`src/rtl/vga_fetch_pkg.sv`:
```
// vga_fetch_pkg: shared constants and FSM state encoding for the VGA fetch block.
// Holds memory/address widths, frame geometry, bank base and ZBT read latency.
package vga_fetch_pkg;
    localparam int LOG_MEM      = 36;
    localparam int LOG_ADDR     = 19;
    localparam int IDX_W        = 18;
    localparam int FRAME_WORDS  = 153600;
    localparam int BANK_OFFSET  = 262144;
    localparam int ZBT_READ_LAT = 2;
    typedef enum logic [1:0] {IDLE, REQ, WAIT, DONE} state_t;
endpackage

```
`src/rtl/vga_fetch_addr_gen.sv`:
```
// fetch_addr_gen: raster read pointer and display bank register.
// Ports: clock/reset; frame_flag+display_bank restart the frame on a new bank;
// advance steps the pointer (wrapping at frame end); word_index and addr out.
module fetch_addr_gen #(
    parameter int ADDR_W      = vga_fetch_pkg::LOG_ADDR,
    parameter int FRAME_WORDS = vga_fetch_pkg::FRAME_WORDS,
    parameter int BANK_OFFSET = vga_fetch_pkg::BANK_OFFSET
) (
    input  logic                            clock,
    input  logic                            reset,
    input  logic                            frame_flag,
    input  logic                            display_bank,
    input  logic                            advance,
    output logic [vga_fetch_pkg::IDX_W-1:0] word_index,
    output logic [ADDR_W-1:0]               addr
);
    import vga_fetch_pkg::*;
    logic [IDX_W-1:0] idx_q, idx_d;
    logic             bank_q, bank_d;
    // A frame restart beats a same-cycle advance.
    always_comb begin
        bank_d = frame_flag ? display_bank : bank_q;
        idx_d  = frame_flag ? '0 :
                 advance    ? ((idx_q == IDX_W'(FRAME_WORDS - 1)) ? '0 : idx_q + IDX_W'(1)) :
                              idx_q;
    end
    always_ff @(posedge clock or posedge reset) begin
        if (reset) begin
            idx_q  <= '0;
            bank_q <= 1'b0;
        end else begin
            idx_q  <= idx_d;
            bank_q <= bank_d;
        end
    end
    assign word_index = idx_q;
    assign addr       = (bank_q ? ADDR_W'(BANK_OFFSET) : '0) + ADDR_W'(idx_q);
endmodule

```
`src/rtl/vga_fetch.sv`:
```
// vga_fetch: serves each vga_flag request with one ZBT word read via the arbiter.
// Ports: frame_flag/display_bank (frame restart), vga_flag/done_vga/vga_pixel
// (4-phase handshake to the VGA stage), mem_req/mem_addr/mem_grant/mem_rdata
// (arbiter read port), word_index and sticky overrun (debug).
module vga_fetch #(
    parameter int ADDR_W      = vga_fetch_pkg::LOG_ADDR,
    parameter int DATA_W      = vga_fetch_pkg::LOG_MEM,
    parameter int FRAME_WORDS = vga_fetch_pkg::FRAME_WORDS,
    parameter int BANK_OFFSET = vga_fetch_pkg::BANK_OFFSET,
    parameter int READ_LAT    = vga_fetch_pkg::ZBT_READ_LAT
) (
    input  logic                            clock,
    input  logic                            reset,
    input  logic                            frame_flag,
    input  logic                            display_bank,
    input  logic                            vga_flag,
    output logic                            done_vga,
    output logic [DATA_W-1:0]               vga_pixel,
    output logic                            mem_req,
    output logic [ADDR_W-1:0]               mem_addr,
    input  logic                            mem_grant,
    input  logic [DATA_W-1:0]               mem_rdata,
    output logic [vga_fetch_pkg::IDX_W-1:0] word_index,
    output logic                            overrun
);
    import vga_fetch_pkg::*;
    localparam int LAT_W = (READ_LAT > 1) ? $clog2(READ_LAT) : 1;
    state_t            state_q, state_d;
    logic              done_q, done_d, req_q, req_d, ovr_q, ovr_d;
    logic [DATA_W-1:0] pix_q, pix_d;
    logic [ADDR_W-1:0] addr_q, addr_d, next_addr;
    logic [LAT_W-1:0]  lat_q, lat_d;
    logic              advance;
    assign advance = (state_q == REQ) && mem_grant;
    fetch_addr_gen #(
        .ADDR_W(ADDR_W),
        .FRAME_WORDS(FRAME_WORDS),
        .BANK_OFFSET(BANK_OFFSET)
    ) u_addr (
        .clock(clock),
        .reset(reset),
        .frame_flag(frame_flag),
        .display_bank(display_bank),
        .advance(advance),
        .word_index(word_index),
        .addr(next_addr)
    );
    // A request dropped early still finishes: DONE sees vga_flag low and
    // releases done_vga after a single cycle.
    always_comb begin
        state_d = state_q;
        done_d  = done_q;
        req_d   = req_q;
        addr_d  = addr_q;
        pix_d   = pix_q;
        lat_d   = lat_q;
        ovr_d   = ovr_q | (frame_flag & ((state_q == REQ) | (state_q == WAIT)));
        case (state_q)
            IDLE: if (vga_flag && !done_q) begin
                state_d = REQ;
                req_d   = 1'b1;
                addr_d  = next_addr;
            end
            REQ: if (mem_grant) begin
                state_d = WAIT;
                req_d   = 1'b0;
                lat_d   = LAT_W'(READ_LAT - 1);
            end
            WAIT: if (lat_q == '0) begin
                state_d = DONE;
                pix_d   = mem_rdata;
                done_d  = 1'b1;
            end else begin
                lat_d = lat_q - LAT_W'(1);
            end
            default: if (!vga_flag) begin
                state_d = IDLE;
                done_d  = 1'b0;
            end
        endcase
    end
    always_ff @(posedge clock or posedge reset) begin
        if (reset) begin
            state_q <= IDLE;
            done_q  <= 1'b0;
            req_q   <= 1'b0;
            addr_q  <= '0;
            pix_q   <= '0;
            lat_q   <= '0;
            ovr_q   <= 1'b0;
        end else begin
            state_q <= state_d;
            done_q  <= done_d;
            req_q   <= req_d;
            addr_q  <= addr_d;
            pix_q   <= pix_d;
            lat_q   <= lat_d;
            ovr_q   <= ovr_d;
        end
    end
    assign done_vga  = done_q;
    assign vga_pixel = pix_q;
    assign mem_req   = req_q;
    assign mem_addr  = addr_q;
    assign overrun   = ovr_q;
endmodule

```
`config.mk`:
```
export PLATFORM = ihp-sg13g2
export DESIGN_NAME = vga_fetch
export DESIGN_NICKNAME = d
export VERILOG_FILES = /design/src/rtl/vga_fetch_pkg.sv /design/src/rtl/vga_fetch_addr_gen.sv /design/src/rtl/vga_fetch.sv
export SDC_FILE = /design/constraint.sdc
export NUM_CORES = 1
export LEC_CHECK = 0
export ABC_CLOCK_PERIOD_IN_PS = 2000
export BUFFER_PORTS_ARGS = -buffer_cell sg13g2_buf_1
export CAP_MARGIN = 10
export CORE_MARGIN = 22
export CORE_UTILIZATION = 51
export CTS_BUF_LIST = sg13g2_buf_16
export DETAILED_ROUTE_END_ITERATION = 7
export MAX_ROUTING_LAYER = Metal4
export PLACE_DENSITY = 0.81
export REMOVE_ABC_BUFFERS = 1
export SKIP_CTS_REPAIR_TIMING = 1
export SLEW_MARGIN = 20
export SYNTH_ARGS = -nofsm -noshare
export SYNTH_HDL_FRONTEND = slang
export SYNTH_SLANG_ARGS = --single-unit
```
`constraint.sdc`:
```
create_clock -name clock -period 2 [get_ports clock]
set_input_delay 0.2 -clock clock [delete_from_list [all_inputs] [get_ports clock]]
set_output_delay 0.2 -clock clock [all_outputs]
set_load 0.05 [all_outputs]
```
`ihp-sg13g2_excerpts/config.mk`:
```
# From ihp-sg13g2/config.mk (excerpt)
# A value set with ?= is a default, which the design's own settings replace.
export DONT_USE_CELLS += \
sg13g2_lgcp_1 \
sg13g2_sighold \
sg13g2_slgcp_1 \
sg13g2_dfrbp_2
export MIN_ROUTING_LAYER    ?= Metal2
export MAX_ROUTING_LAYER    ?= Metal5
```
`ihp-sg13g2_excerpts/tech.lef`:
```
# From ihp-sg13g2/lef/sg13g2_tech.lef (excerpt)
LAYER Metal2
  TYPE ROUTING ;
  DIRECTION VERTICAL ;
  PITCH 0.48 ;
  WIDTH 0.20 ;
END Metal2
LAYER Metal3
  TYPE ROUTING ;
  DIRECTION HORIZONTAL ;
  PITCH 0.42 ;
  WIDTH 0.20 ;
END Metal3
LAYER Metal4
  TYPE ROUTING ;
  DIRECTION VERTICAL ;
  PITCH 0.48 ;
  WIDTH 0.20 ;
END Metal4
LAYER Metal5
  TYPE ROUTING ;
  DIRECTION HORIZONTAL ;
  PITCH 0.42 ;
  WIDTH 0.20 ;
END Metal5
# From ihp-sg13g2/lef/sg13g2_stdcell.lef (excerpt)
SITE CoreSite
  CLASS CORE ;
  SIZE 0.48 BY 3.78 ;
END CoreSite
```
`ihp-sg13g2_excerpts/setRC.tcl`:
```
# From ihp-sg13g2/setRC.tcl (excerpt)
# kohm/um and pF/um, for estimates until the routed wires are extracted.
set_layer_rc -layer Metal2 -resistance 2.53519E-03 -capacitance 1.69121E-04
set_layer_rc -layer Metal3 -resistance 1.54329E-03 -capacitance 1.82832E-04
set_layer_rc -layer Metal4 -resistance 6.31424E-04 -capacitance 1.66454E-04
set_layer_rc -layer Metal5 -resistance 6.84051E-04 -capacitance 8.57431E-05
set_wire_rc -signal -resistance 2.07259E-03 -capacitance 1.73072E-04
set_wire_rc -clock -resistance 2.48603E-03 -capacitance 1.44812E-04
```
`ihp-sg13g2_excerpts/cells.lib`:
```
/* Excerpt of the cell library that the flow read, with its values unchanged. It holds, for a
   selection of cell families, the type with the most instances after synthesis of the first run. It
   also covers part of the worst setup path after synthesis of the first run. Some of that path's
   arcs have their delay table, with only the index points near the path's slews and loads. Of an
   arc's conditions, only those that set its delay on the path are kept. Other cells, attributes and
   tables are omitted. */
/* ihp-sg13g2/lib/sg13g2_stdcell_typ_1p20V_25C.lib */
library (sg13g2_stdcell_typ_1p20V_25C) {
  delay_model : table_lookup;
  capacitive_load_unit (1,pf);
  leakage_power_unit : "1pW";
  time_unit : "1ns";
  voltage_unit : "1V";
  nom_temperature : 25;
  nom_voltage : 1.2;
  operating_conditions (sg13g2_stdcell_typ_1p20V_25C) {
    process : 1;
    temperature : 25;
    voltage : 1.2;
  }
  lu_table_template (TIMING_DELAY_7x7ds1) {
    variable_1 : input_net_transition;
    variable_2 : total_output_net_capacitance;
  }
  cell (sg13g2_dfrbpq_1) {
    area : 48.9888;
    cell_leakage_power : 510.516;
    pin (Q) {
      direction : "output";
      function : "IQ";
      timing () {
        related_pin : "CLK";
        timing_sense : non_unate;
        timing_type : rising_edge;
        cell_rise (TIMING_DELAY_7x7ds1) {
          index_1 ("0.0186, 0.0966");
          index_2 ("0.0648, 0.108");
          values ( \
            "0.336742, 0.456284", \
            "0.374646, 0.494267" \
          );
        }
      }
    }
    pin (CLK) {
      direction : "input";
      capacitance : 0.00276968;
      rise_capacitance : 0.00296935;
      fall_capacitance : 0.00253673;
    }
    pin (D) {
      direction : "input";
      capacitance : 0.00141962;
      rise_capacitance : 0.00140953;
      fall_capacitance : 0.00142972;
    }
    pin (RESET_B) {
      direction : "input";
      capacitance : 0.00508666;
      rise_capacitance : 0.00509659;
      fall_capacitance : 0.00507838;
    }
    ff (IQ,IQN) {
      clear : "RESET_B'";
      clocked_on : "CLK";
      next_state : "D";
    }
  }
  cell (sg13g2_mux2_1) {
    area : 18.144;
    cell_leakage_power : 246.339;
    pin (X) {
      direction : "output";
      function : "(!S*A0)+(S*A1)";
    }
    pin (A0) {
      direction : "input";
      capacitance : 0.00278055;
      rise_capacitance : 0.00282301;
      fall_capacitance : 0.00273808;
    }
    pin (A1) {
      direction : "input";
      capacitance : 0.00288461;
      rise_capacitance : 0.0029269;
      fall_capacitance : 0.00284232;
    }
    pin (S) {
      direction : "input";
      capacitance : 0.00505031;
      rise_capacitance : 0.00509659;
      fall_capacitance : 0.00500403;
    }
  }
  cell (sg13g2_nand4_1) {
    area : 10.8864;
    pin (Y) {
      direction : "output";
      function : "!(A*B*C*D)";
      timing () {
        related_pin : "B";
        timing_sense : negative_unate;
        timing_type : combinational;
        cell_fall (TIMING_DELAY_7x7ds1) {
          index_1 ("0.174, 0.3294");
          index_2 ("0.001, 0.0234");
          values ( \
            "0.115536, 0.311595", \
            "0.142168, 0.366828" \
          );
        }
      }
    }
    pin (A) {
      direction : "input";
      capacitance : 0.00287103;
      rise_capacitance : 0.00290247;
      fall_capacitance : 0.00283958;
    }
    pin (B) {
      direction : "input";
      capacitance : 0.00301034;
      rise_capacitance : 0.00310698;
      fall_capacitance : 0.00291369;
    }
    pin (C) {
      direction : "input";
      capacitance : 0.00302907;
      rise_capacitance : 0.00313842;
      fall_capacitance : 0.00291972;
    }
    pin (D) {
      direction : "input";
      capacitance : 0.00299934;
      rise_capacitance : 0.00312127;
      fall_capacitance : 0.00287742;
    }
  }
  cell (sg13g2_nor2_1) {
    area : 7.2576;
    cell_leakage_power : 82.9235;
    pin (Y) {
      direction : "output";
      function : "!(A+B)";
    }
    pin (A) {
      direction : "input";
      capacitance : 0.00304068;
      rise_capacitance : 0.00301218;
      fall_capacitance : 0.00306918;
    }
    pin (B) {
      direction : "input";
      capacitance : 0.00291906;
      rise_capacitance : 0.00299277;
      fall_capacitance : 0.00284534;
    }
  }
  cell (sg13g2_o21ai_1) {
    area : 9.072;
    pin (Y) {
      direction : "output";
      function : "!((A1+A2)*B1)";
      timing () {
        related_pin : "B1";
        timing_sense : negative_unate;
        timing_type : combinational;
        when : "(!A1 * A2)";
        cell_rise (TIMING_DELAY_7x7ds1) {
          index_1 ("0.0186, 0.0966");
          index_2 ("0.001, 0.0234, 0.039");
          values ( \
            "0.0262113, 0.103863, 0.156151", \
            "0.049992, 0.147256, 0.200681" \
          );
        }
      }
    }
    pin (A1) {
      direction : "input";
      capacitance : 0.00337155;
      rise_capacitance : 0.00346418;
      fall_capacitance : 0.00327892;
    }
    pin (A2) {
      direction : "input";
      capacitance : 0.0033406;
      rise_capacitance : 0.00352754;
      fall_capacitance : 0.00315366;
    }
    pin (B1) {
      direction : "input";
      capacitance : 0.00320963;
      rise_capacitance : 0.00329962;
      fall_capacitance : 0.00311964;
    }
  }
  cell (sg13g2_or4_1) {
    area : 14.5152;
    pin (X) {
      direction : "output";
      function : "(A+B+C+D)";
      timing () {
        related_pin : "C";
        timing_sense : positive_unate;
        timing_type : combinational;
        cell_fall (TIMING_DELAY_7x7ds1) {
          index_1 ("0.174, 0.3294");
          index_2 ("0.001, 0.0234");
          values ( \
            "0.213231, 0.301363", \
            "0.247228, 0.338341" \
          );
        }
      }
    }
    pin (A) {
      direction : "input";
      capacitance : 0.00258785;
      rise_capacitance : 0.00260102;
      fall_capacitance : 0.00257468;
    }
    pin (B) {
      direction : "input";
      capacitance : 0.00249715;
      rise_capacitance : 0.00253225;
      fall_capacitance : 0.00246206;
    }
    pin (C) {
      direction : "input";
      capacitance : 0.00246439;
      rise_capacitance : 0.00251537;
      fall_capacitance : 0.00241342;
    }
    pin (D) {
      direction : "input";
      capacitance : 0.00238229;
      rise_capacitance : 0.00248657;
      fall_capacitance : 0.00227801;
    }
  }
  cell (sg13g2_xnor2_1) {
    area : 14.5152;
    cell_leakage_power : 194.767;
    pin (Y) {
      direction : "output";
      function : "!(A^B)";
    }
    pin (A) {
      direction : "input";
      capacitance : 0.00562179;
      rise_capacitance : 0.00565498;
      fall_capacitance : 0.0055886;
    }
    pin (B) {
      direction : "input";
      capacitance : 0.00508831;
      rise_capacitance : 0.00510961;
      fall_capacitance : 0.00506701;
    }
  }
}
```
; ---- Cells and area after synthesis of the first run, for the excerpt's cell types
[synth_cell_usage]
columns = cell, n, area_um2
row1 = dfrbpq_1, 80, 3919.1
row2 = mux2_1, 56, 1016.1
row3 = nor2_1, 24, 174.2
row4 = xnor2_1, 11, 159.7
row5 = o21ai_1, 8, 72.6
row6 = nand4_1, 3, 32.7
row7 = or4_1, 2, 29.0
row8 = types not in the excerpt (24), 78, 747.5
row9 = total, 262, 6150.8

; ---- Worst setup path after synthesis of the first run, arc by arc
; No wires, ideal clock.
[synth_path_start]
path_kind = reg2reg
launch_clock_arrival_ns = 0.0000
[synth_path_arcs]
columns = cell, pins, edge_in_out, input_slew_ns, load_pF, arc_delay_ns, out_arrival_ns
row1 = dfrbpq_1, CLK to Q, rise to rise, 0.0000, 0.0677, 0.3358, 0.3358
row2 = nand4_1, B to Y, rise to fall, 0.2808, 0.0221, 0.3368, 0.6726
row3 = or4_1, C to X, fall to fall, 0.2951, 0.0108, 0.2792, 0.9518
row4 = or4_1, D to X, fall to fall, 0.0708, 0.0031, 0.1662, 1.1181
row5 = o21ai_1, B1 to Y, fall to rise, 0.0443, 0.0014, 0.0356, 1.1536
[synth_capture]
t_arrival_ns = 1.1536
required_ns = 1.8711
slack_ns = 0.7175

==> results of run 1 <==
==> cell type report <==
| cell class | count | area (µm²) |
|---|---|---|
| Clock buffer | 17 | 771 |
| Sequential cell | 80 | 3920 |
| Inverter | 9 | 49.0 |
| Multi-Input combinational cell | 162 | 2090 |
| Timing Repair Buffer | 147 | 1070 |
| Fill cell | 532 | 3690 |
==> per-layer routing <==
layer   GRT usage  wire length, µm
Metal2      0.169             6060
Metal3      0.125             6240
Metal4          0               50
Metal5          -                0
==> cell usage in the layout (no fill, tap or decap) <==
| master | synthesis | routed |
|---|---|---|
| dfrbpq_1 | 80 | 80 |
| or3_1 | 1 | 1 |
| nand2_2 | 1 | 1 |
| buf_1 | 5 | 147 |
| or2_2 | 1 | 1 |
| a21oi_1 | 4 | 4 |
| nand2b_1 | 3 | 3 |
| nand3b_1 | 4 | 4 |
| mux2_1 | 56 | 56 |
| nor2b_1 | 5 | 5 |
| o21ai_1 | 8 | 8 |
| nor4_2 | 1 | 1 |
| inv_1 | 9 | 9 |
| nand4_1 | 3 | 3 |
| buf_16 | 0 | 17 |
| nor3_1 | 6 | 6 |
| mux2_2 | 1 | 1 |
| nand2_1 | 8 | 8 |
| nand3_1 | 6 | 6 |
| or2_1 | 1 | 1 |
| or4_1 | 2 | 2 |
| xor2_1 | 1 | 1 |
| a21o_1 | 4 | 4 |
| nor2_1 | 24 | 24 |
| xnor2_1 | 11 | 11 |
| a22oi_1 | 1 | 1 |
| nor4_1 | 7 | 7 |
| and2_1 | 1 | 1 |
| a221oi_1 | 1 | 1 |
| and4_1 | 1 | 1 |
==> power breakdown <==
| part | switching, W | internal, W |
|---|---|---|
| logic | 0.00104 | 0.000516 |
| clock network | 0.000480 | 0.00122 |
| registers | 0.000155 | 0.00278 |
| total | 0.00168 | 0.00452 |
==> final timing paths <==
path                                         from                               end  depth (start not counted)
min reg2reg                     overrun$_DFF_PP0_                 overrun$_DFF_PP0_                          1
max in group asynchronous                   reset           mem_addr[0]$_DFFE_PP0P_                          4
max                        state_q[0]$_DFFE_PP0P_  u_addr.word_index[2]$_DFFE_PP0P_                          7
min in group asynchronous                   reset          vga_pixel[4]$_DFFE_PP0P_                          2
min                                 mem_rdata[22]         vga_pixel[22]$_DFFE_PP0P_                          2
max reg2reg                state_q[0]$_DFFE_PP0P_  u_addr.word_index[2]$_DFFE_PP0P_                          7
==> worst reg2reg max path, delay by kind of cell, from the launching register on <==
kind / cells / stage delay [ps]
buf+inv: 3 / 410
simple gates: 3 / 500
flops: 1 / 260
xor+xnor: 1 / 120
==> through the flow <==
step	util	worst slack (ps)	power, W
after floorplan	-	105	0.00415
after global placement	0.615	645	0.00448
after detailed placement	0.615	604	0.00451
after CTS	0.681	597	0.00624
after global routing	0.681	486	0.00640
final	0.681	586	0.00620
==> cell families (layout without fill, tap and decap cells) <==
logic type      count (synthesis)  count (layout)
compound gates                 18              18
xor+xnor                       12              12
buf+inv                        20             173
flops                          80              80
mux                            57              57
simple gates                   75              75
==> registers in the layout (all words and copies together) (netlist names) <==
name and flops:
vga_pixel 36, mem_addr 19, u_addr.word_index 18, state_q 2, done_vga 1, lat_q 1, mem_req 1, overrun 1
u_addr.bank_q 1
==> key figures, run 1 <==
Place
  • Dpl hpwl: 9.65 mm
  • Placed cell area: 7120 µm²
  • Port Buffers: 117
  • Placed cell count: 398
  • GPL Wtd Cong: 0.754

Clocking
  • TritonCTS clock tree: built
  • Clock slew at reported path FFs: 20 ps
  • Inserted Clock Buffers: 17
  • CTS H-tree lvls: 4
  • Bufs on Longest Clock Path: 2
  • Worst skew pair latency: 210 ps
  • CTS sink cnt: 80
  • Root Driver: buf_16

Setup path
  • Critical path class: flop to flop
  • Slowest-stage cell, CP: nand3b_1
  • Crit path max fanout: 8
  • Crit path largest cell delay: 340 ps
  • Worst Path Buf+Inv: 3
  • Critical path required time: 2090 ps
  • Critical Path AT: 1500 ps
  • R2r setup slk: 590 ps
  • CP cell instances: nand3b_1 > buf_1 > buf_1 > buf_1 > nor3_1 > xnor2_1 > nor2_1
  • Top delay family on crit path: simple AND/OR/NAND/NOR gates
  • CP Capture Type: flop
  • Startpoint types: flop
  • Most frequent CP cell: buf_1

Synthesis
  • YS warnings: 1
  • Flop and latch count out of synthesis: 80
  • Synth Flop Type: dfrbpq_1
  • Mapped Cells: 262
  • Largest family of logic cells by synthesized area: multiplexers
  • Simple-gate share of the synthesized area: 0.112
  • Synth area leaders: dfrbpq_1, mux2_1, nor2_1
  • Top cell type by total area after synthesis: dfrbpq_1
  • Post-synthesis compound-gate area fraction: 0.0301
  • Avg Inst Size Synth: 23.5 µm²
  • Yosys cell types: 31
  • Multiplexer share of the synthesized area: 0.168
  • XOR/XNOR share of the synthesized area: 0.0283
  • Share of the synthesized area in the top cell type: 0.637
  • Most frequent cell after synthesis: dfrbpq_1
  • Synth Cell Area: 6150 µm²
  • List of most frequent post-synthesis cells: dfrbpq_1, mux2_1, nor2_1
  • Post-synthesis sequential area ratio: 0.637

STA
  • Final min period: 1410 ps
  • Max-fanout violation count: 1
  • Crit share post-route: 0.707
  • Setup TNS: 0 ps
  • Fmax: 707 MHz
  • Min Hold Slack: 178 ps
  • Hold Fails Final Rpt: 0
  • Fin Clk Skew: 3.91 ps
  • Setup violations, final: 0
  • RSZ-0062 raised after global routing: no
  • Slew at the pin closest to its max-slew limit: 371 ps
  • Max-slew violations: 0
  • Slew Limit Headroom: 0.852

Global route
  • Antenna violations before repair: 0
  • Number of global-route vias before repair: 2719
  • GRT Util Overall: 0.101
  • First-pass GRT wire length: 18.9 mm
  • Global route overflow: 0
  • Largest net degree at the start of global routing: 17

Floorplanning
  • Tap Cells: 0
  • Core area: 11600 µm²
  • Die height: 154 µm
  • I/O pins: 118
  • Die area: 23700 µm²
  • Starting density of the core: 0.531
  • Row count: 28
  • Die Span X: 154 µm

Worst hold path
  • Hold crit path type: input port to flop

Cells and area
  • Ratio of cells with drive above 1 in the final layout: 0.0506
  • Ant diodes: 0
  • Synth-to-layout area growth: 28.3%
  • Final nets: 459
  • Fin area: 7890 µm²
  • Final Non-Filler Cells: 415

Power
  • Peak VDD IR: 10.9 mV
  • Power density over the cells: 785 nW/µm²
  • Leakage power: 286 nW

Route
  • Drt initial violations: 98
  • WL final: 12.3 mm
  • Total iterations of the first detailed-routing run: 4
  • Vias: 2441
  • Wire per inst: 29.8 µm
  • # DRC: 0
  • Post-DRT Antenna Nets: 0
  • Vias/cell: 5.88

Run status
  • Failing checks: max-fanout violations
  • Status: finished, violations left

Job
  • Maxcap violations: 0
Power figures use the tool's default switching activity.
==> run 2, diff against run 1 <==
Settings changed: ABC_AREA set to 1, ABC_CLOCK_PERIOD_IN_PS 2000 to 1150, CORE_UTILIZATION 51 to 46, PLACE_DENSITY 0.81 to 0.78.
Clock period 2 ns to 1.15 ns, I/O delays scaled along.
==> key figures, run 2 <==
Route
  • Metal4 routed WL: 326 µm (+550%)
  • WL final: 13.2 mm (+7.0%)
  • Metal3 routed WL: 6.54 mm (+4.8%)
  • Total iterations of the first detailed-routing run: 4 (unchanged)
  • Post-DRT Antenna Nets: 0 (unchanged)
  • Drt initial violations: 126 (+29%)
  • Wire per inst: 28.3 µm (-4.7%)
  • DRT Metal2 WL: 6.34 mm (+4.6%)
  • Vias/cell: 5.74 (-2.4%)
  • # DRC: 0 (unchanged)
  • Vias: 2676 (+9.6%)

Cells and area
  • Most frequent cells in the layout: buf_1, dfrbpq_1, mux2_1
  • Ant diodes: 0 (unchanged)
  • Fillers: 634 (+19%)
  • Area of the multi-input gates: 1930 µm² (-7.6%)
  • Max reg flops: 36 (unchanged)
  • Synth-to-layout area growth: 34.5%
  • FF+latch area: 3930 µm² (+0.23%)
  • Util after Layout: 0.626 (-0.0555)
  • Commonest non-fill, non-tap cell in the layout: buf_1
  • Ratio of cells with drive above 1 in the final layout: 0.144 (+0.0932)
  • Final nets: 510 (+11%)

Run status
  • Status: finished, violations left
  • Failing checks: max-fanout violations, negative setup slack

STA
  • Fin Clk Skew: 11.1 ps (+7.22 ps)
  • Setup TNS: -13.3 ps (-13.3 ps)
  • Crit share post-route: 1.01 (+0.299)
  • Max-slew violations: 0 (unchanged)
  • Final min period: 1160 ps (-257 ps)
  • Setup violations, final: 3 (+3)
  • Hold Fails Final Rpt: 0 (unchanged)
  • RSZ-0062 raised after global routing: yes
  • Slew at the pin closest to its max-slew limit: 252 ps (-120 ps)
  • Min Hold Slack: 70.2 ps (-108 ps)
  • Max-fanout violation count: 1 (unchanged)
  • Fin worst setup slack: -7.03 ps (-593 ps)
  • Slew Limit Headroom: 0.900 (+0.0477)
  • Fmax: 864 MHz (+22%)

Floorplanning
  • Core area: 13000 µm² (+12%)
  • Row count: 30 (+7.1%)
  • Tap Cells: 0 (unchanged)
  • Die area: 25100 µm² (+6.2%)
  • Starting density of the core: 0.465 (-0.0656)
  • Die height: 158 µm (+3.0%)
  • Die Span X: 158 µm (+3.0%)
  • I/O pins: 118 (unchanged)

Synthesis
  • Mapped Cells: 288 (+9.9%)
  • Most frequent cell after synthesis: dfrbpq_1
  • XOR/XNOR share of the synthesized area: 0.00241 (-0.0259)
  • Synth Cell Area: 6030 µm² (-2.0%)
  • Synth area leaders: dfrbpq_1, mux2_1, o21ai_1
  • Post-synthesis compound-gate area fraction: 0.0590 (+0.0289)
  • Simple-gate share of the synthesized area: 0.121 (+0.00828)
  • Yosys cell types: 22 (-29%)
  • Post-synthesis sequential area ratio: 0.650 (+0.0128)
  • List of most frequent post-synthesis cells: dfrbpq_1, mux2_1, nand2_1
  • Flop and latch count out of synthesis: 80 (unchanged)
  • Share of the synthesized area in the top cell type: 0.650 (+0.0128)
  • Multiplexer share of the synthesized area: 0.126 (-0.0420)
  • YS warnings: 1 (unchanged)
  • Largest family of logic cells by synthesized area: multiplexers
  • Synth Flop Type: dfrbpq_1
  • Avg Inst Size Synth: 20.9 µm² (-11%)
  • Top cell type by total area after synthesis: dfrbpq_1

Clocking
  • Root Driver: buf_16
  • CTS H-tree lvls: 4 (unchanged)
  • TritonCTS clock tree: built
  • Worst skew pair latency: 210 ps (about the same)
  • Inserted Clock Buffers: 17 (unchanged)
  • Clock slew at reported path FFs: 20 ps (about the same)
  • CTS sink cnt: 80 (unchanged)
  • Bufs on Longest Clock Path: 2 (unchanged)

Setup path
  • Critical path required time: 1240 ps (-850 ps)
  • Critical path class: flop to flop
  • Critical Path AT: 1250 ps (-250 ps)
  • CP Capture Type: flop
  • Startpoint types: flop
  • CP cell instances: nand3_1 > nor3_2 > buf_2 > nand4_1 > nor3_2 > nand3_1 > nand2_1 > nor2_1
  • Crit path largest cell delay: 190 ps (-150 ps)
  • Worst Path Buf+Inv: 1 (-2)
  • R2r setup slk: -7 ps (-590 ps)
  • Slowest-stage cell, CP: dfrbpq_2
  • Top delay family on crit path: simple AND/OR/NAND/NOR gates
  • Crit path max fanout: 4 (-4)

Job
  • Maxcap violations: 0 (unchanged)

Worst hold path
  • Hold crit path type: input port to flop

Power
  • Power density over the cells: 1360 nW/µm² (+73%)
  • Total power draw: 0.0110 W (+77%)
  • Peak VDD IR: 20.8 mV (+92%)
  • Leakage power: 363 nW (+27%)

Global route
  • Antenna violations before repair: 0 (unchanged)
  • GRT Util Overall: 0.0982 (-0.00260)
  • First-pass GRT wire length: 19.9 mm (+5.4%)
  • Global route overflow: 0 (unchanged)
  • Number of global-route vias before repair: 2886 (+6.1%)
  • Largest net degree at the start of global routing: 17 (unchanged)

Place
  • Port Buffers: 117 (unchanged)
  • GPL Wtd Cong: 0.756 (+0.29%)
  • Dpl hpwl: 10.3 mm (+6.9%)
-- run 2: cell count changes after synthesis, sizes merged, moves of 3 or more --
| cell | change |
|---|---|
| xnor2 | -10 |
| mux2 | -15 |
| a21o | -4 |
| nor2b | -3 |
| inv | +22 |
| nor4 | -8 |
| nand2 | +23 |
| nor3 | +9 |
| o21ai | +17 |
| nand3b | -4 |
| nor2 | -3 |
| a21oi | +9 |
| nand3 | +3 |
-- run 2: final cells by class --
type | count | area share
Sequential cell | 80 | 0.484
Timing Repair Buffer | 170 | 0.160
Clock buffer | 17 | 0.0951
Inverter | 31 | 0.0222
Multi-Input combinational cell | 168 | 0.238
-- run 2: per-layer routing --
layer   vias up  part of all wire  global-route usage
Metal5        -                 0                   -
Metal4        0             0.025             0.00216
Metal3       57              0.50               0.124
Metal2     1226              0.48               0.160
Metal1     1393                 -                   -
-- run 2: power by group --
part | internal [W] | switching, W
sequential | 0.00484 | 0.000242
combinational | 0.000986 | 0.00194
clock | 0.00213 | 0.000854
-- run 2: through the flow --
| stage | cell area (µm²) | worst slack [ps] | instances |
|---|---|---|---|
| floorplan | 5960 | -561 | 279 |
| global placement | 7180 | 47.8 | 439 |
| detailed placement | 7180 | -8.92 | 439 |
| CTS | 7950 | -26.4 | 456 |
| global route | 8110 | -122 | 466 |
| finish | 8110 | -7.03 | 466 |
-- run 2: worst register-to-register path: stages, from the launching register on --
cell,delay (ps)
dfrbpq_2,190
nand3_1,150
nor3_2,140
buf_2,110
nand4_1,150
nor3_2,120
nand3_1,100
nand2_1,50
nor2_1,30
-- run 2: path summary, 6_finish.rpt --
kind,from,endpoint,depth (start not counted)
max,u_addr.word_index[2]$_DFFE_PP0P_,u_addr.word_index[15]$_DFFE_PP0P_,8
min,display_bank,u_addr.bank_q$_DFFE_PP0P_,3
max reg2reg,u_addr.word_index[2]$_DFFE_PP0P_,u_addr.word_index[15]$_DFFE_PP0P_,8
min reg2reg,overrun$_DFF_PP0_,overrun$_DFF_PP0_,1
max in group asynchronous,reset,mem_addr[15]$_DFFE_PP0P_,5
min in group asynchronous,reset,vga_pixel[5]$_DFFE_PP0P_,3
-- run 2: cells by family (layout without fill, tap and decap cells) --
kind of cell,count (synthesis),in the layout
simple gates,86,86
xor+xnor,1,1
flops,80,80
buf+inv,40,218
mux,42,42
compound gates,39,39
==> run 3, diff against run 2 <==
--- a/config.mk
+++ b/config.mk
@@ -9,5 +9,4 @@
 export ABC_CLOCK_PERIOD_IN_PS = 1150
 export BUFFER_PORTS_ARGS = -buffer_cell sg13g2_buf_1
-export CAP_MARGIN = 10
 export CORE_MARGIN = 22
 export CORE_UTILIZATION = 46
==> constraint.sdc (replaced) <==
create_clock -name clock -period 1.15 [get_ports clock]
set_input_delay 0.1725 -clock clock [delete_from_list [all_inputs] [get_ports clock]]
set_output_delay 0.1725 -clock clock [all_outputs]
set_load 0.05 [all_outputs]
==> key figures, run 3 (synthesized netlist as in run 2, its figures left out) <==
Run status
  • Status: finished, violations left
  • Failing checks: max-fanout violations, negative setup slack

Clocking
  • Bufs on Longest Clock Path: 2 (unchanged)
  • TritonCTS clock tree: built
  • Clock slew at reported path FFs: 20 ps (about the same)
  • Worst skew pair latency: 210 ps (about the same)
  • Inserted Clock Buffers: 17 (unchanged)
  • CTS sink cnt: 80 (unchanged)
  • Root Driver: buf_16
  • CTS H-tree lvls: 4 (unchanged)

Power
  • Reg power frac: 0.460 (-0.002)
  • Pint: 0.00798 W (+0.34%)
  • Clock power share: 0.270 (about the same)
  • Peak VDD IR: 17.7 mV (-15%)
  • Switching power share of the total: 0.276 (-0.000752)
  • Leakage power: 366 nW (+0.99%)
  • Power density over the cells: 1350 nW/µm² (about the same)
  • Net switching power of the design: 0.00304 W (about the same)
  • Gate power share: 0.270 (+0.004)

Global route
  • Number of global-route vias before repair: 2773 (-3.9%)
  • Largest net degree at the start of global routing: 17 (unchanged)
  • First-pass GRT wire length: 19.7 mm (-0.79%)
  • Global route overflow: 0 (unchanged)
  • GRT Util Overall: 0.0981 (-0.000108)
  • Antenna violations before repair: 0 (unchanged)

Setup path
  • R2R depth: 8 (unchanged)
  • Startpoint types: flop
  • Crit path max fanout: 5 (+1)
  • CP Capture Type: flop
  • Critical Path AT: 1240 ps (about the same)
  • Critical path required time: 1240 ps (about the same)
  • R2r setup slk: -1 ps (about the same)
  • Reg-to-Reg End: u_addr.word_index[17]$_DFFE_PP0P_
  • Beginning of the worst register-to-register path: u_addr.word_index[2]$_DFFE_PP0P_
  • Critical path class: flop to flop

STA
  • Fmax: 869 MHz (+0.52%)
  • Fin worst setup slack: -1.01 ps (+6.02 ps)
  • Max-slew violations: 0 (unchanged)
  • Slew at the pin closest to its max-slew limit: 243 ps (-8.90 ps)
  • Hold Fails Final Rpt: 0 (unchanged)
  • Min Hold Slack: 132 ps (+62.0 ps)
  • Max-fanout violation count: 1 (unchanged)
  • Final min period: 1150 ps (-6.02 ps)
  • Crit share post-route: 1.00 (-0.00523)
  • Slew Limit Headroom: 0.903 (+0.00355)
  • Setup violations, final: 2 (-1)
  • RSZ-0062 raised after global routing: yes
  • Fin Clk Skew: 6.04 ps (-5.09 ps)

Route
  • Wire per inst: 27.6 µm (-2.6%)
  • WL final: 13.1 mm (-1.1%)
  • Total iterations of the first detailed-routing run: 4 (unchanged)
  • # DRC: 0 (unchanged)
  • Vias/cell: 5.58 (-2.8%)
  • DRT Metal2 WL: 6.47 mm (+2.1%)
  • Post-DRT Antenna Nets: 0 (unchanged)
  • Metal4 routed WL: 141 µm (-57%)
  • Vias: 2640 (-1.3%)
  • Drt initial violations: 97 (-23%)
  • Metal3 routed WL: 6.45 mm (-1.5%)

Floorplanning
  • Die height: 158 µm (unchanged)
  • Die Span X: 158 µm (unchanged)
  • Starting density of the core: 0.465 (unchanged)
  • Die area: 25100 µm² (unchanged)
  • Core area: 13000 µm² (unchanged)
  • I/O pins: 118 (unchanged)
  • Tap Cells: 0 (unchanged)
  • Row count: 30 (unchanged)

Cells and area
  • Ant diodes: 0 (unchanged)
  • Most frequent cells in the layout: buf_1, dfrbpq_1, mux2_1
  • Ratio of cells with drive above 1 in the final layout: 0.133 (-0.0106)
  • Max reg flops: 36 (unchanged)
  • Fin area: 8130 µm² (+0.29%)
  • Util after Layout: 0.628 (+0.00182)
  • Synth-to-layout area growth: 34.9%
  • Final nets: 517 (+1.4%)
  • Commonest non-fill, non-tap cell in the layout: buf_1
  • Fillers: 612 (-3.5%)

Worst hold path
  • WHS Path Cells: 3 (unchanged)
  • Hold crit path type: input port to flop
  • Hold Crit Endpoint: u_addr.bank_q$_DFFE_PP0P_
  • Min-delay src: display_bank

Job
  • Maxcap violations: 0 (unchanged)

Place
  • GPL Wtd Cong: 0.755 (about the same)
  • Dpl hpwl: 10.3 mm (+0.27%)
  • Port Buffers: 117 (unchanged)
  • Placed cell area: 7160 µm² (-0.30%)
-- run 3: area by class of cell --
type	instances	area, µm²	area share
inverter	31	183	0.0225
timing repair buffer	177	1330	0.164
clock buffer	17	771	0.0948
multi-input combinational	168	1920	0.236
sequential	80	3930	0.483
-- run 3: power groups by stage --
stage / Sequential, W / Clock [W] / Combinational, W
global route: 0.00514 / 0.00312 / 0.00315
global placement: 0.00507 / 0 / 0.00291
finish: 0.00507 / 0.00298 / 0.00297
CTS: 0.00507 / 0.00302 / 0.00295
floorplan: 0.00625 / 0 / 0.00105
detailed placement: 0.00510 / 0 / 0.00292
-- run 3: how the worst max path moves through the flow --
stage	from	endpoint	slack (ps)	cells after the start
after global routing	u_addr.word_index[2]$_DFFE_PP0P_	u_addr.word_index[13]$_DFFE_PP0P_	-100	8
after detailed placement	u_addr.word_index[2]$_DFFE_PP0P_	u_addr.word_index[15]$_DFFE_PP0P_	-40	8
final	u_addr.word_index[2]$_DFFE_PP0P_	u_addr.word_index[17]$_DFFE_PP0P_	-1	8
after CTS	u_addr.word_index[2]$_DFFE_PP0P_	u_addr.word_index[15]$_DFFE_PP0P_	-60	8
after global placement	state_q[0]$_DFFE_PP0P_	u_addr.word_index[17]$_DFFE_PP0P_	60	9
after floorplan	reset	done_vga$_DFFE_PP0P_	-620	1
-- run 3: per-layer routing --
metal / global-route usage / up-vias / share of wire
Metal1: - / 1409 / -
Metal2: 0.165 / 1204 / 0.50
Metal3: 0.121 / 27 / 0.49
Metal4: 0 / 0 / 0.011
Metal5: - / - / 0
-- run 3: per-stage QoR --
stage                     cells  setup WS (ps)  setup TNS, ps  power [W]
after floorplan             279           -618         -70730    0.00729
after global placement      439           60.3              0    0.00798
after detailed placement    439          -38.2          -53.6    0.00802
after CTS                   456          -59.9           -118     0.0110
after global routing        473          -99.7           -462     0.0114
final                       473          -1.01          -1.48     0.0110
-- run 3: worst max-delay path: stages, from the launching register on --
cell	delay (ps)
dfrbpq_2	200
nand3_1	170
nor3_2	130
nand4_1	130
buf_2	120
nor3_2	110
nand3_1	90
nand2_1	50
nor2_1	30
